**config.mk**
```make
export PLATFORM = ihp-sg13g2
export DESIGN_NAME = apb_req_arbiter
export DESIGN_NICKNAME = d
export VERILOG_FILES = /design/src/rtl/apb_arb_pkg.sv /design/src/rtl/apb_rr_picker.sv /design/src/rtl/apb_req_arbiter.sv
export SDC_FILE = /design/constraint.sdc
export NUM_CORES = 1
export LEC_CHECK = 0
export BUFFER_PORTS_ARGS = -buffer_cell sg13g2_buf_2
export CAP_MARGIN = 30
export CELL_PAD_IN_SITES_DETAIL_PLACEMENT = 1
export CELL_PAD_IN_SITES_GLOBAL_PLACEMENT = 2
export CORE_ASPECT_RATIO = 1.25
export CORE_MARGIN = 24
export CORE_UTILIZATION = 30
export CTS_CLUSTER_SIZE = 7
export DETAILED_ROUTE_END_ITERATION = 16
export PLACE_DENSITY = 0.87
export SLEW_MARGIN = 20
export SYNTH_ARGS = -nofsm -noshare
export SYNTH_HDL_FRONTEND = slang
export SYNTH_HIERARCHICAL = 1
export SYNTH_SLANG_ARGS = --single-unit
```
**constraint.sdc**
```tcl
create_clock -name clk -period 1.65 [get_ports clk]
set_input_delay 0.0825 -clock clk [delete_from_list [all_inputs] [get_ports clk]]
set_output_delay 0.0825 -clock clk [all_outputs]
set_load 0.05 [all_outputs]
```
**src/rtl/apb_arb_pkg.sv**
```systemverilog
// Shared types and helpers for the APB request arbiter.
// ADDR_WIDTH / DATA_WIDTH come from apb_arch.svh when present; defaults are supplied otherwise.
`ifndef ADDR_WIDTH
`define ADDR_WIDTH 32
`endif
`ifndef DATA_WIDTH
`define DATA_WIDTH 32
`endif

package apb_arb_pkg;

  localparam int unsigned ADDR_W = `ADDR_WIDTH;
  localparam int unsigned DATA_W = `DATA_WIDTH;

  typedef enum logic [1:0] {
    IDLE  = 2'd0,
    START = 2'd1,
    WAIT  = 2'd2,
    RESP  = 2'd3
  } arb_state_t;

  // Bits needed to encode a requester index (at least one).
  function automatic int unsigned gnt_width(input int unsigned n);
    int unsigned w;
    w = 1;
    while ((1 << w) < n) w++;
    return w;
  endfunction

endpackage

```
**src/rtl/apb_rr_picker.sv**
```systemverilog
// Combinational round-robin pick: first set req bit at or after ptr, wrapping.
import apb_arb_pkg::*;

module apb_rr_picker #(
  parameter int unsigned NUM_REQ = 4,
  parameter int unsigned GNT_W   = gnt_width(NUM_REQ)
) (
  input  logic [NUM_REQ-1:0] req,
  input  logic [GNT_W-1:0]   ptr,
  output logic [NUM_REQ-1:0] onehot_c,
  output logic [GNT_W-1:0]   idx_c,
  output logic               any_c
);

  logic [GNT_W:0] k;

  always_comb begin
    onehot_c = '0;
    idx_c    = '0;
    any_c    = 1'b0;
    k        = '0;
    for (int unsigned i = 0; i < NUM_REQ; i++) begin
      k = (GNT_W+1)'(ptr) + (GNT_W+1)'(i);
      if (k >= (GNT_W+1)'(NUM_REQ)) k = k - (GNT_W+1)'(NUM_REQ);
      if (!any_c && req[k[GNT_W-1:0]]) begin
        any_c                 = 1'b1;
        onehot_c[k[GNT_W-1:0]] = 1'b1;
        idx_c                 = k[GNT_W-1:0];
      end
    end
  end

endmodule

```
**src/rtl/apb_req_arbiter.sv**
```systemverilog
// Round-robin arbiter sharing the APB master's CPU-side channel between NUM_REQ requesters.
// Optional WAIT-state watchdog enabled by defining APB_ARB_TIMEOUT_EN.
import apb_arb_pkg::*;

module apb_req_arbiter #(
  parameter int unsigned NUM_REQ        = 4,
  parameter int unsigned TIMEOUT_CYCLES = 256
) (
  input  logic                                clk,
  input  logic                                rst_n,
  input  logic [NUM_REQ-1:0]                  req,
  input  logic [NUM_REQ-1:0]                  req_wr,
  input  logic [NUM_REQ*`ADDR_WIDTH-1:0]      req_addr,
  input  logic [NUM_REQ*`DATA_WIDTH-1:0]      req_wdata,
  output logic [NUM_REQ-1:0]                  done,
  output logic [`DATA_WIDTH-1:0]              rsp_rdata,
  output logic                                rsp_err,
  output logic                                start,
  output logic                                wr,
  output logic [`ADDR_WIDTH-1:0]              address,
  output logic [`DATA_WIDTH-1:0]              data_in,
  input  logic                                apb_sel,
  input  logic                                apb_enable,
  input  logic                                apb_ready,
  input  logic                                apb_slverr,
  input  logic [`DATA_WIDTH-1:0]              apb_rdata,
  output logic [gnt_width(NUM_REQ)-1:0]       gnt_id,
  output logic                                busy
);

  localparam int unsigned GNT_W = gnt_width(NUM_REQ);
  localparam int unsigned AW    = `ADDR_WIDTH;
  localparam int unsigned DW    = `DATA_WIDTH;

  if (NUM_REQ < 2 || NUM_REQ > 8 || TIMEOUT_CYCLES < 1) begin : g_bad_cfg
    $error("apb_req_arbiter: unsupported NUM_REQ or TIMEOUT_CYCLES");
  end

  arb_state_t         state, state_nxt;
  logic [GNT_W-1:0]   ptr;
  logic [NUM_REQ-1:0] gnt_oh;
  logic [NUM_REQ-1:0] pick_oh_c;
  logic [GNT_W-1:0]   pick_idx_c;
  logic               pick_any_c;
  logic               cmpl_c;
  logic               tmo_c;
  logic               load_c;
  logic               capture_c;
  logic               start_nxt, busy_nxt;
  logic [NUM_REQ-1:0] done_nxt;

  apb_rr_picker #(.NUM_REQ(NUM_REQ), .GNT_W(GNT_W)) u_picker (
    .req      (req),
    .ptr      (ptr),
    .onehot_c (pick_oh_c),
    .idx_c    (pick_idx_c),
    .any_c    (pick_any_c)
  );

  assign cmpl_c = apb_sel & apb_enable & apb_ready;

`ifdef APB_ARB_TIMEOUT_EN
  localparam int unsigned CNT_W = $clog2(TIMEOUT_CYCLES + 1);
  logic [CNT_W-1:0] wait_cnt;

  // Counts WAIT cycles; held at zero outside WAIT so each WAIT entry starts fresh.
  always_ff @(posedge clk or negedge rst_n) begin
    if (!rst_n)              wait_cnt <= '0;
    else if (state == WAIT)  wait_cnt <= wait_cnt + CNT_W'(1);
    else                     wait_cnt <= '0;
  end

  assign tmo_c = (state == WAIT) && (wait_cnt == CNT_W'(TIMEOUT_CYCLES - 1));
`else
  assign tmo_c = 1'b0;
`endif

  always_ff @(posedge clk or negedge rst_n) begin
    if (!rst_n) state <= IDLE;
    else        state <= state_nxt;
  end

  always_comb begin
    state_nxt = state;
    case (state)
      IDLE:    if (pick_any_c) state_nxt = START;
      START:   state_nxt = WAIT;
      WAIT:    if (cmpl_c || tmo_c) state_nxt = RESP;
      RESP:    state_nxt = IDLE;
      default: state_nxt = IDLE;
    endcase
  end

  always_comb begin
    load_c    = (state == IDLE) && pick_any_c;
    capture_c = (state == WAIT) && (cmpl_c || tmo_c);
    start_nxt = (state_nxt == START);
    busy_nxt  = (state_nxt != IDLE);
    done_nxt  = (state_nxt == RESP) ? gnt_oh : '0;
  end

  // Registered outputs and grant/response latches.
  always_ff @(posedge clk or negedge rst_n) begin
    if (!rst_n) begin
      start     <= 1'b0;
      busy      <= 1'b0;
      done      <= '0;
      gnt_id    <= '0;
      gnt_oh    <= '0;
      ptr       <= '0;
      wr        <= 1'b0;
      address   <= '0;
      data_in   <= '0;
      rsp_rdata <= '0;
      rsp_err   <= 1'b0;
    end else begin
      start <= start_nxt;
      busy  <= busy_nxt;
      done  <= done_nxt;
      if (load_c) begin
        gnt_id  <= pick_idx_c;
        gnt_oh  <= pick_oh_c;
        wr      <= req_wr[pick_idx_c];
        address <= req_addr[pick_idx_c*AW +: AW];
        data_in <= req_wdata[pick_idx_c*DW +: DW];
      end
      // A completion wins over a coincident timeout.
      if (capture_c) begin
        rsp_rdata <= (cmpl_c && !wr) ? apb_rdata : '0;
        rsp_err   <= cmpl_c ? apb_slverr : 1'b1;
      end
      if (state == RESP) begin
        ptr <= (gnt_id == GNT_W'(NUM_REQ - 1)) ? '0 : gnt_id + GNT_W'(1);
      end
    end
  end

endmodule

```
==> impl_metrics.tcl, run 1 <==
set metrics [dict create \
    outcome "complete, but fails checks" \
    violations "max-fanout violations" \
    synthCells 400 \
    fp.dieW_um 221 \
    maxCapViolCount 0 \
    peakVddDrop_v 0.0157 \
    rsz0062_at_grt "false" \
    netlist_area_mm2 0.0113 \
    powerDensity_mw_per_mm2 978 \
    rr_worst_depth 8 \
    hold_class "primary input to flip-flop" \
    grt_pass1_vias 6130 \
    worst_ep_arrival_time_ns 1.78 \
    fin_crit_sh 0.932 \
    drv_fanout 1 \
    syn_nets 702 \
    maxSlewViolCount 0 \
    final-setup-viol-count 0 \
    critPathKind "flip-flop to flip-flop" \
    first_pass_iters 4 \
    ys_ff_latch 114 \
    yosys_warnings 4 \
    grtUsageTotal 0.0866 \
    grt_pass1_wl_um 53800 \
    fin_skew_ns 0.0202 \
    path_clk_slew_ns 0.02 \
    layout_common_cells "buf_2 (419), dfrbpq_1 (114), mux2_1 (96)" \
    taps 0 \
    dpl.hpwl_um 31700 \
    syn2layout_area_growth_pct 56.9 \
    cts_setup_buffers 0 \
    initial_core_util 0.307 \
    drive_above_1_share 0.513 \
    critPathMaxFanout 8 \
    leakage_nw 1270 \
    synth.distinct_cells 28 \
    numCtsBuffers 49 \
    routabilityCongestion 0.645 \
    totalNegativeSetupSlack_ns 0 \
    antenna_found_initial 0 \
    ant_nets 0 \
    end_kind "flip-flop" \
    post-route-drc-count 0 \
    syn-mean-instance-area_um2 28.2 \
    crit_required_ns 1.89 \
    port_buffers 407 \
    layout_commonest_cell "buf_2" \
    synth-compound-area-share 0.0146 \
    clk_latency_ns 0.38 \
    cts_root_buf "buf_8" \
    synth_seq_area_share 0.495 \
    cts-htree-levels 5 \
    synth_mux_area_frac 0.388 \
    die_h_um 265 \
    drt_iter0_drc 209 \
    core_mm2 0.0367 \
    drt-total-wl_um 39800 \
    wl_per_cell_um 41.2 \
    vias 5425 \
    cp-start-kind "flip-flop" \
    cts_tree "done" \
    synthXorXnorAreaFrac 0.00258 \
    grt_max_degree 17 \
    die_area_mm2 0.0586 \
    synthFlopType "dfrbpq_1" \
    gr-total-overflow 0 \
    clock_path_buffers 3 \
    layout.nets 1256 \
    post_cts_resized 0 \
    ios 408 \
    via_per_inst 5.62 \
    tightest_slew_ns 0.393 \
    cts.sinks 114 \
    num_rows 56 \
    maxSlewHeadroom 0.843 \
    report.final.hold_viol_count 0 \
    synth-simple-area-share 0.0465 \
    diodes 0 \
    finalPower_mw 17.3 \
    fmax_mhz 650 \
    whs_path_depth 4 \
    min_period_ns 1.54 \
    synth_comb_area_leader "multiplexers" \
]
==> Yosys cell counts (all sizes together) (2+ instances only) <==
cell type | instances | area share
a21o | 2 | 0.0023
a21oi | 5 | 0.0040
a221oi | 2 | 0.0026
and2 | 4 | 0.0032
buf | 34 | 0.049
dfrbpq | 114 | 0.50
inv | 7 | 0.0034
mux2 | 104 | 0.17
mux4 | 65 | 0.22
nand2 | 9 | 0.0058
nand2b | 2 | 0.0016
nor2b | 33 | 0.027
nor3 | 3 | 0.0031
o21ai | 6 | 0.0048
or2 | 4 | 0.0032
==> registers in the layout (all words and copies together) (netlist names) <==
name / count
busy: 1
gnt_oh: 4
address: 32
start: 1
done: 4
state: 2
wr: 1
rsp_err: 1
ptr: 2
data_in: 32
gnt_id: 2
rsp_rdata: 32
==> critical path, cell delays in order, from the launching register on <==
cell	delay, ns
dfrbpq_1	0.22
buf_1	0.11
nand2_1	0.04
a21oi_1	0.07
nor3_1	0.19
buf_8	0.15
buf_1	0.23
mux4_1	0.30
mux2_1	0.11
==> cells by family after synthesis <==
| logic type | Yosys count |
|---|---|
| xor+xnor | 2 |
| buf+inv | 41 |
| flops | 114 |
| simple gates | 58 |
| mux | 169 |
| compound gates | 16 |
==> area by class of cell <==
cell class	instances	area (um^2)
timing repair buffer	537	5390
multi-input combinational	245	5100
clock inverter	14	76.2
clock buffer	49	1500
inverter	7	38.1
sequential	114	5580
fill	2332	19000
==> final timing paths <==
kind,start,endpoint,slack [ns]
worst max-delay path,ptr[1]$_DFFE_PN0P_,data_in[2]$_DFFE_PN0P_,0.11
worst min-delay path,req[1],gnt_oh[1]$_DFFE_PN0P_,0.05
worst max register to register,ptr[1]$_DFFE_PN0P_,data_in[2]$_DFFE_PN0P_,0.11
worst min register to register,gnt_oh[2]$_DFFE_PN0P_,done[2]$_DFF_PN0_,0.27
max in group asynchronous,rst_n,rsp_rdata[26]$_DFFE_PN0P_,0.77
min in group asynchronous,rst_n,data_in[0]$_DFFE_PN0P_,0.37
==> per-stage QoR <==
| stage | hold slack, ns | setup WS [ns] | cell area [um^2] | cells | util |
|---|---|---|---|---|---|
| floorplan | 0.180 | 0.366 | 11300 | 400 | - |
| global placement | 0.265 | 0.175 | 15200 | 846 | 0.414 |
| detailed placement | 0.270 | 0.0510 | 15200 | 847 | 0.414 |
| CTS | 0.0158 | 0.115 | 17300 | 944 | 0.472 |
| global route | -0.000172 | 0.0236 | 17700 | 966 | 0.482 |
| finish | 0.0471 | 0.113 | 17700 | 966 | 0.482 |
==> power breakdown <==
| part | switching, mW | total, mW | internal, mW |
|---|---|---|---|
| sequential | 0.460 | 6.00 | 5.54 |
| combinational | 3.81 | 7.24 | 3.43 |
| clock | 1.15 | 4.05 | 2.89 |
==> what timing repair did <==
item                       in CTS  in global routing
hold endpoints to repair       36                  7
hold buffers                   34                 22
setup endpoints to repair       0                  0
==> routing by layer <==
metal   wire [um]  GRT usage
Metal3      18800      0.147
Metal2      20600      0.203
Metal5          0          0
Metal4        448    0.00150
(Power assumes the default switching activity.)
==> run 2, diff against run 1 <==
--- a/config.mk
+++ b/config.mk
@@ -6,7 +6,7 @@
 export NUM_CORES = 1
 export LEC_CHECK = 0
 export BUFFER_PORTS_ARGS = -buffer_cell sg13g2_buf_2
-export CAP_MARGIN = 30
+export CAP_MARGIN = 20
 export CELL_PAD_IN_SITES_DETAIL_PLACEMENT = 1
 export CELL_PAD_IN_SITES_GLOBAL_PLACEMENT = 2
 export CORE_ASPECT_RATIO = 1.25
==> constraint.sdc (replaced) <==
create_clock -name clk -period 1.7 [get_ports clk]
set_input_delay 0.085 -clock clk [delete_from_list [all_inputs] [get_ports clk]]
set_output_delay 0.085 -clock clk [all_outputs]
set_load 0.05 [all_outputs]
==> run 2 against run 1 <==
Effect of this change: the flow still finishes with violations (max-fanout violations); global-route usage is 0.10 points lower; flip-flop and latch count did not move; register-to-register slack improved by 0.02 ns; clock power down 3%; via count fell by 2.3%; clock skew fell by 0.015 ns; cell count down 2.5%; maximum frequency is 1.8% lower; core utilization fell by 0.81 points; non-clock buffer count decreased by 24; largest cell class unchanged; highest routed layer unchanged.
==> impl_metrics.tcl, run 2 (synthesis results as in run 1) <==
set metrics [dict create \
    crit_start "ptr[1]$_DFFE_PN0P_" \
    layout_commonest_cell "buf_2" \
    wl_metal4_um 182 \
    drive_above_1_share 0.523 \
    fin_skew_ns 0.00471 \
    initial_core_util 0.307 \
    cp-start-kind "flip-flop" \
    first_pass_iters 5 \
    grt_pass1_vias 6078 \
    dr_wl_metal3_um 18700 \
    r2r-end "data_in[7]$_DFFE_PN0P_" \
    finalPower_mw 16.8 \
    worst_ep_arrival_time_ns 1.81 \
    path_clk_slew_ns 0.03 \
    via_per_inst 5.63 \
    core_mm2 0.0367 \
    die_area_mm2 0.0586 \
    cts_tree "done" \
    crit_cells 8 \
    layout.nets 1232 \
    rsz0062_at_grt "false" \
    report.final.hold_viol_count 0 \
    layout_common_cells "buf_2 (415), dfrbpq_1 (114), mux2_1 (96)" \
    grtUsageTotal 0.0856 \
    wl_per_cell_um 40.9 \
    outcome "complete, but fails checks" \
    leakage_nw 1290 \
    clk_latency_ns 0.36 \
    num_rows 56 \
    path_cells "buf_1 -> nand2_1 -> a21oi_1 -> nor3_1 -> buf_16 -> buf_2 -> mux4_1 -> mux2_1" \
    cp_top_family "buffers and inverters" \
    crit_buf_inv 3 \
    cp_slowest_cell "mux4_1" \
    tightest_slew_ns 0.269 \
    port_buffers 407 \
    vias 5302 \
    layoutNonFillerInstCount 942 \
    clock_path_buffers 3 \
    maxSlewViolCount 0 \
    rr_worst_depth 8 \
    hold_class "primary input to flip-flop" \
    reg_top3 "address: 32 flops, data_in: 32 flops, rsp_rdata: 32 flops" \
    hold_buffers 33 \
    ios 408 \
    diodes 0 \
    drv_fanout 1 \
    violations "max-fanout violations" \
    cts-htree-levels 5 \
    numCtsBuffers 49 \
    cts_setup_buffers 0 \
    critPathMaxFanout 8 \
    grt_pass1_wl_um 53000 \
    totalNegativeSetupSlack_ns 0 \
    fp.dieW_um 221 \
    peakVddDrop_v 0.0157 \
    end_kind "flip-flop" \
    maxSlewHeadroom 0.893 \
    grt_max_degree 17 \
    crit_required_ns 1.94 \
    min_period_ns 1.56 \
    syn2layout_area_growth_pct 54.3 \
    final-setup-viol-count 0 \
    drt-total-wl_um 38600 \
    cts_root_buf "buf_8" \
    wl_metal2_um 19700 \
    post-route-drc-count 0 \
    maxCapViolCount 0 \
    routabilityCongestion 0.656 \
    antenna_found_initial 0 \
    ant_nets 0 \
    fmax_mhz 639 \
    gr-total-overflow 0 \
    critPathKind "flip-flop to flip-flop" \
    cts.sinks 114 \
    drt_iter0_drc 238 \
    slowest_delay_ns 0.28 \
    post_cts_resized 0 \
    reg2reg_from "ptr[1]$_DFFE_PN0P_" \
    powerDensity_mw_per_mm2 967 \
    finalCoreUtilization 0.474 \
    die_h_um 265 \
    dpl.hpwl_um 31700 \
    fin_crit_sh 0.920 \
    taps 0 \
    crit_end "data_in[7]$_DFFE_PN0P_" \
    reg2reg_slack_ns 0.14 \
    dp_cells 845 \
]
-- run 2: changes by cell type in the layout (fill, tap and decap cells not counted) --
cell | previous run | this run
buf_1 | 44 | 45
buf_2 | 419 | 415
buf_4 | 8 | 3
buf_8 | 43 | 48
buf_16 | 16 | 17
dlygate4sd3_1 | 56 | 34
-- run 2: routing by layer --
metal,up-vias,part of all wire,track usage
Metal1,2761,-,-
Metal2,2505,0.51,0.197
Metal3,36,0.49,0.149
Metal4,0,0.0047,0.000750
Metal5,-,0,0
-- run 2: how the worst min path moves through the flow --
stage,startpoint,end,slack [ns],cells past startpoint
floorplan,rst_n,address[0]$_DFFE_PN0P_,0.18,0
global placement,gnt_oh[2]$_DFFE_PN0P_,done[2]$_DFF_PN0_,0.27,1
detailed placement,gnt_oh[2]$_DFFE_PN0P_,done[2]$_DFF_PN0_,0.27,1
CTS,apb_rdata[8],rsp_rdata[8]$_DFFE_PN0P_,0.002,3
global route,req_wdata[59],data_in[27]$_DFFE_PN0P_,0.03,3
finish,req_wdata[42],data_in[10]$_DFFE_PN0P_,0.06,3
-- run 2: tightest hold or removal path, delay by kind of cell --
family,cells,cell delay (ns)
multiplexers,2,0.22
buffers and inverters,1,0.05
-- run 2: layout make-up --
cell class	instances	area, um^2
Clock buffer	49	1500
Multi-Input combinational cell	245	5100
Sequential cell	114	5580
Inverter	7	38.1
Fill cell	2349	19300
Clock inverter	14	76.2
Timing Repair Buffer	513	5090
-- run 2: report_power, final --
group	switching [mW]	total (mW)	internal (mW)
Sequential	0.442	5.82	5.38
Combinational	3.70	7.07	3.37
Clock	1.12	3.93	2.81
-- run 2: stage by stage --
stage | hold slack [ns] | cell area [um^2] | setup slack, ns
2_1_floorplan | 0.182 | 11300 | 0.416
3_3_place_gp | 0.267 | 15300 | 0.169
3_5_place_dp | 0.269 | 15300 | 0.147
4_1_cts | 0.00186 | 17400 | 0.141
5_1_grt | 0.0335 | 17400 | 0.0580
6_report | 0.0594 | 17400 | 0.135
==> run 3, diff against run 2 <==
--- a/config.mk
+++ b/config.mk
@@ -5,16 +5,17 @@
 export SDC_FILE = /design/constraint.sdc
 export NUM_CORES = 1
 export LEC_CHECK = 0
+export ABC_AREA = 1
 export BUFFER_PORTS_ARGS = -buffer_cell sg13g2_buf_2
 export CAP_MARGIN = 20
 export CELL_PAD_IN_SITES_DETAIL_PLACEMENT = 1
 export CELL_PAD_IN_SITES_GLOBAL_PLACEMENT = 2
 export CORE_ASPECT_RATIO = 1.25
 export CORE_MARGIN = 24
-export CORE_UTILIZATION = 30
+export CORE_UTILIZATION = 27
 export CTS_CLUSTER_SIZE = 7
 export DETAILED_ROUTE_END_ITERATION = 16
-export PLACE_DENSITY = 0.87
+export PLACE_DENSITY = 0.86
 export SLEW_MARGIN = 20
 export SYNTH_ARGS = -nofsm -noshare
 export SYNTH_HDL_FRONTEND = slang
==> run 3 against run 2 <==
Effect of this change: the run still ends with max-fanout violations unresolved; critical path type unchanged; largest cell class is now buffers; non-clock buffer count grew 155; global-route usage rose by 0.49 points; via count rose by 78%; cell count increased by 92%.
==> impl_metrics.tcl, run 3 <==
set metrics [dict create \
    syn-mean-instance-area_um2 12.3 \
    via_per_inst 5.22 \
    drive_above_1_share 0.336 \
    synth_common_cells "nand2_1 (402), nand3_1 (143), nor2_1 (124), dfrbpq_1 (114), inv_1 (112)" \
    worst_ep_arrival_time_ns 1.92 \
    antenna_found_initial 0 \
    num_rows 67 \
    path_clk_slew_ns 0.03 \
    syn_nets 1458 \
    wl_metal4_um 1230 \
    wl_metal2_um 32800 \
    report.final.hold_viol_count 0 \
    synth_top_area_frac 0.394 \
    fillers 3916 \
    grt_max_degree 17 \
    layout_commonest_cell "buf_2" \
    slowest_delay_ns 0.20 \
    crit_buf_inv 6 \
    final-setup-viol-count 0 \
    fp.dieW_um 253 \
    maxSlewHeadroom 0.875 \
    diodes 0 \
    whs_ns 0.0132 \
    finalCoreUtilization 0.422 \
    outcome "complete, but fails checks" \
    yosysMostFrequentCell "nand2_1" \
    drt_iter0_drc 440 \
    drt-total-wl_um 54700 \
    vias 9457 \
    cts-htree-levels 5 \
    drv_fanout 1 \
    grt_pass1_vias 9967 \
    taps 0 \
    reg_top3 "address: 32 flops, data_in: 32 flops, rsp_rdata: 32 flops" \
    clk_latency_ns 0.37 \
    synth.area.top_cells "dfrbpq_1 (39%), nand2_1 (21%), nand3_1 (9.2%), nor2_1 (6.3%), inv_1 (4.3%)" \
    core_mm2 0.0518 \
    hold_class "primary input to flip-flop" \
    clock_path_buffers 3 \
    fmax_mhz 597 \
    initial_core_util 0.274 \
    maxCapViolCount 0 \
    numCtsBuffers 49 \
    cp_slowest_cell "dfrbpq_2" \
    first_pass_iters 4 \
    synth.distinct_cells 25 \
    path_cells "buf_8 -> inv_8 -> nand2_2 -> nand2_2 -> nand2_2 -> nor2_2 -> nand2_2 -> a22oi_1 -> buf_8 -> buf_16 -> buf_16 -> buf_1 -> nor2_1 -> nor2_1 -> nand3_1 -> nand3_1" \
    post-route-drc-count 0 \
    die_h_um 304 \
    cts_root_buf "buf_8" \
    critPathKind "flip-flop to flip-flop" \
    violations "max-fanout violations" \
    syn2layout_area_growth_pct 54.3 \
    end_kind "flip-flop" \
    fin_crit_sh 0.986 \
    fin_skew_ns 0.00913 \
    dr_wl_metal3_um 20700 \
    maxSlewViolCount 0 \
    gr-total-overflow 0 \
    synth_seq_area_share 0.394 \
    ys_ff_latch 114 \
    rsz0062_at_grt "true" \
    cp-start-kind "flip-flop" \
    cts.sinks 114 \
    cp_top_family "simple AND/OR/NAND/NOR gates" \
    synthCells 1156 \
    totalNegativeSetupSlack_ns 0 \
    synthFlopType "dfrbpq_1" \
    cts_tree "done" \
    layout.nets 2102 \
    die_area_mm2 0.0769 \
    tightest_slew_ns 0.314 \
    ios 408 \
    grt_pass1_wl_um 77900 \
    min_period_ns 1.68 \
    yosysTopAreaCell "dfrbpq_1" \
    netlist_area_mm2 0.0142 \
    wl_per_cell_um 30.2 \
    critPathMaxFanout 8 \
    port_buffers 407 \
    cp_common_cell "nand2_2" \
    routabilityCongestion 0.582 \
    crit_required_ns 1.95 \
    yosys_warnings 4 \
    ant_nets 0 \
    layout_common_cells "buf_2 (445), nand2_1 (385), nand3_1 (143)" \
    grtUsageTotal 0.0905 \
    dpl.hpwl_um 44000 \
]
[run 3: cell count changes in the layout (fill, tap and decap cells not counted), sizes merged, moves of 104 or more]
cell   previous run  this run
nand2             9       427
nand3             1       143
nor2              1       128
buf             528       637
inv              21       130
mux2            104         0
[run 3: worst min-delay path, delay by kind of cell]
kind                   cells  cell delay [ns]
buffers and inverters      1             0.06
AND/OR/NAND/NOR            3             0.20
[run 3: logic make-up (layout without fill, tap and decap cells)]
logic type,Yosys count,in the layout,share of synthesized area
xor gates and xnor gates,3,3,0.00307
AOI/OAI and AO/OA,51,51,0.0329
buffers and inverters,191,847,0.123
DFF,114,114,0.394
and+or+nand+nor,797,797,0.447
[run 3: final timing paths]
path                                       startpoint                        end  slack (ns)  cells past startpoint
min in group asynchronous                       rst_n  rsp_rdata[11]$_DFFE_PN0P_        0.19                      2
worst min register to register  gnt_oh[3]$_DFFE_PN0P_          done[3]$_DFF_PN0_        0.27                      2
worst min-delay path                   req_wdata[122]    data_in[26]$_DFFE_PN0P_        0.01                      4
worst max register to register     ptr[0]$_DFFE_PN0P_     data_in[5]$_DFFE_PN0P_        0.02                     16
worst max-delay path               ptr[0]$_DFFE_PN0P_     data_in[5]$_DFFE_PN0P_        0.02                     16
max in group asynchronous                       rst_n    data_in[22]$_DFFE_PN0P_        1.19                      3
[run 3: stage by stage]
stage / setup slack [ns] / std cells / cell area (um^2)
finish: 0.0239 / 1812 / 21900
floorplan: 0.212 / 1156 / 14200
detailed placement: -0.0589 / 1645 / 18400
CTS: 0.00786 / 1789 / 21400
global route: -0.118 / 1812 / 21900
global placement: -0.00525 / 1645 / 18400
[run 3: cell type report]
class,instances,area (um^2),area share
multi-input cells,851,6960,0.318
flip-flops and latches,114,5590,0.255
clock buffers,49,1500,0.0688
inverters,116,657,0.0300
clock inverters,14,76.2,0.00348
repair buffers,668,7090,0.324
[run 3: timing repair]
action,4_1_cts,5_1_grt
pin swaps,3,19
endpoints found under the hold margin,56,0
setup buffers,1,23
endpoints found under the setup margin,53,65
hold buffers,80,0
gates resized for setup,10,68
[run 3: metal layers]
| metal | up-vias | global-route usage | part of all wire |
|---|---|---|---|
| Metal1 | 4916 | - | - |
| Metal3 | 138 | 0.124 | 0.38 |
| Metal2 | 4403 | 0.251 | 0.60 |
| Metal4 | 0 | 0.00134 | 0.023 |
| Metal5 | - | 0 | 0 |
Power of run 3 is not shown: default switching activity piles up to over one toggle a cycle in this logic, so the estimate is an artifact.
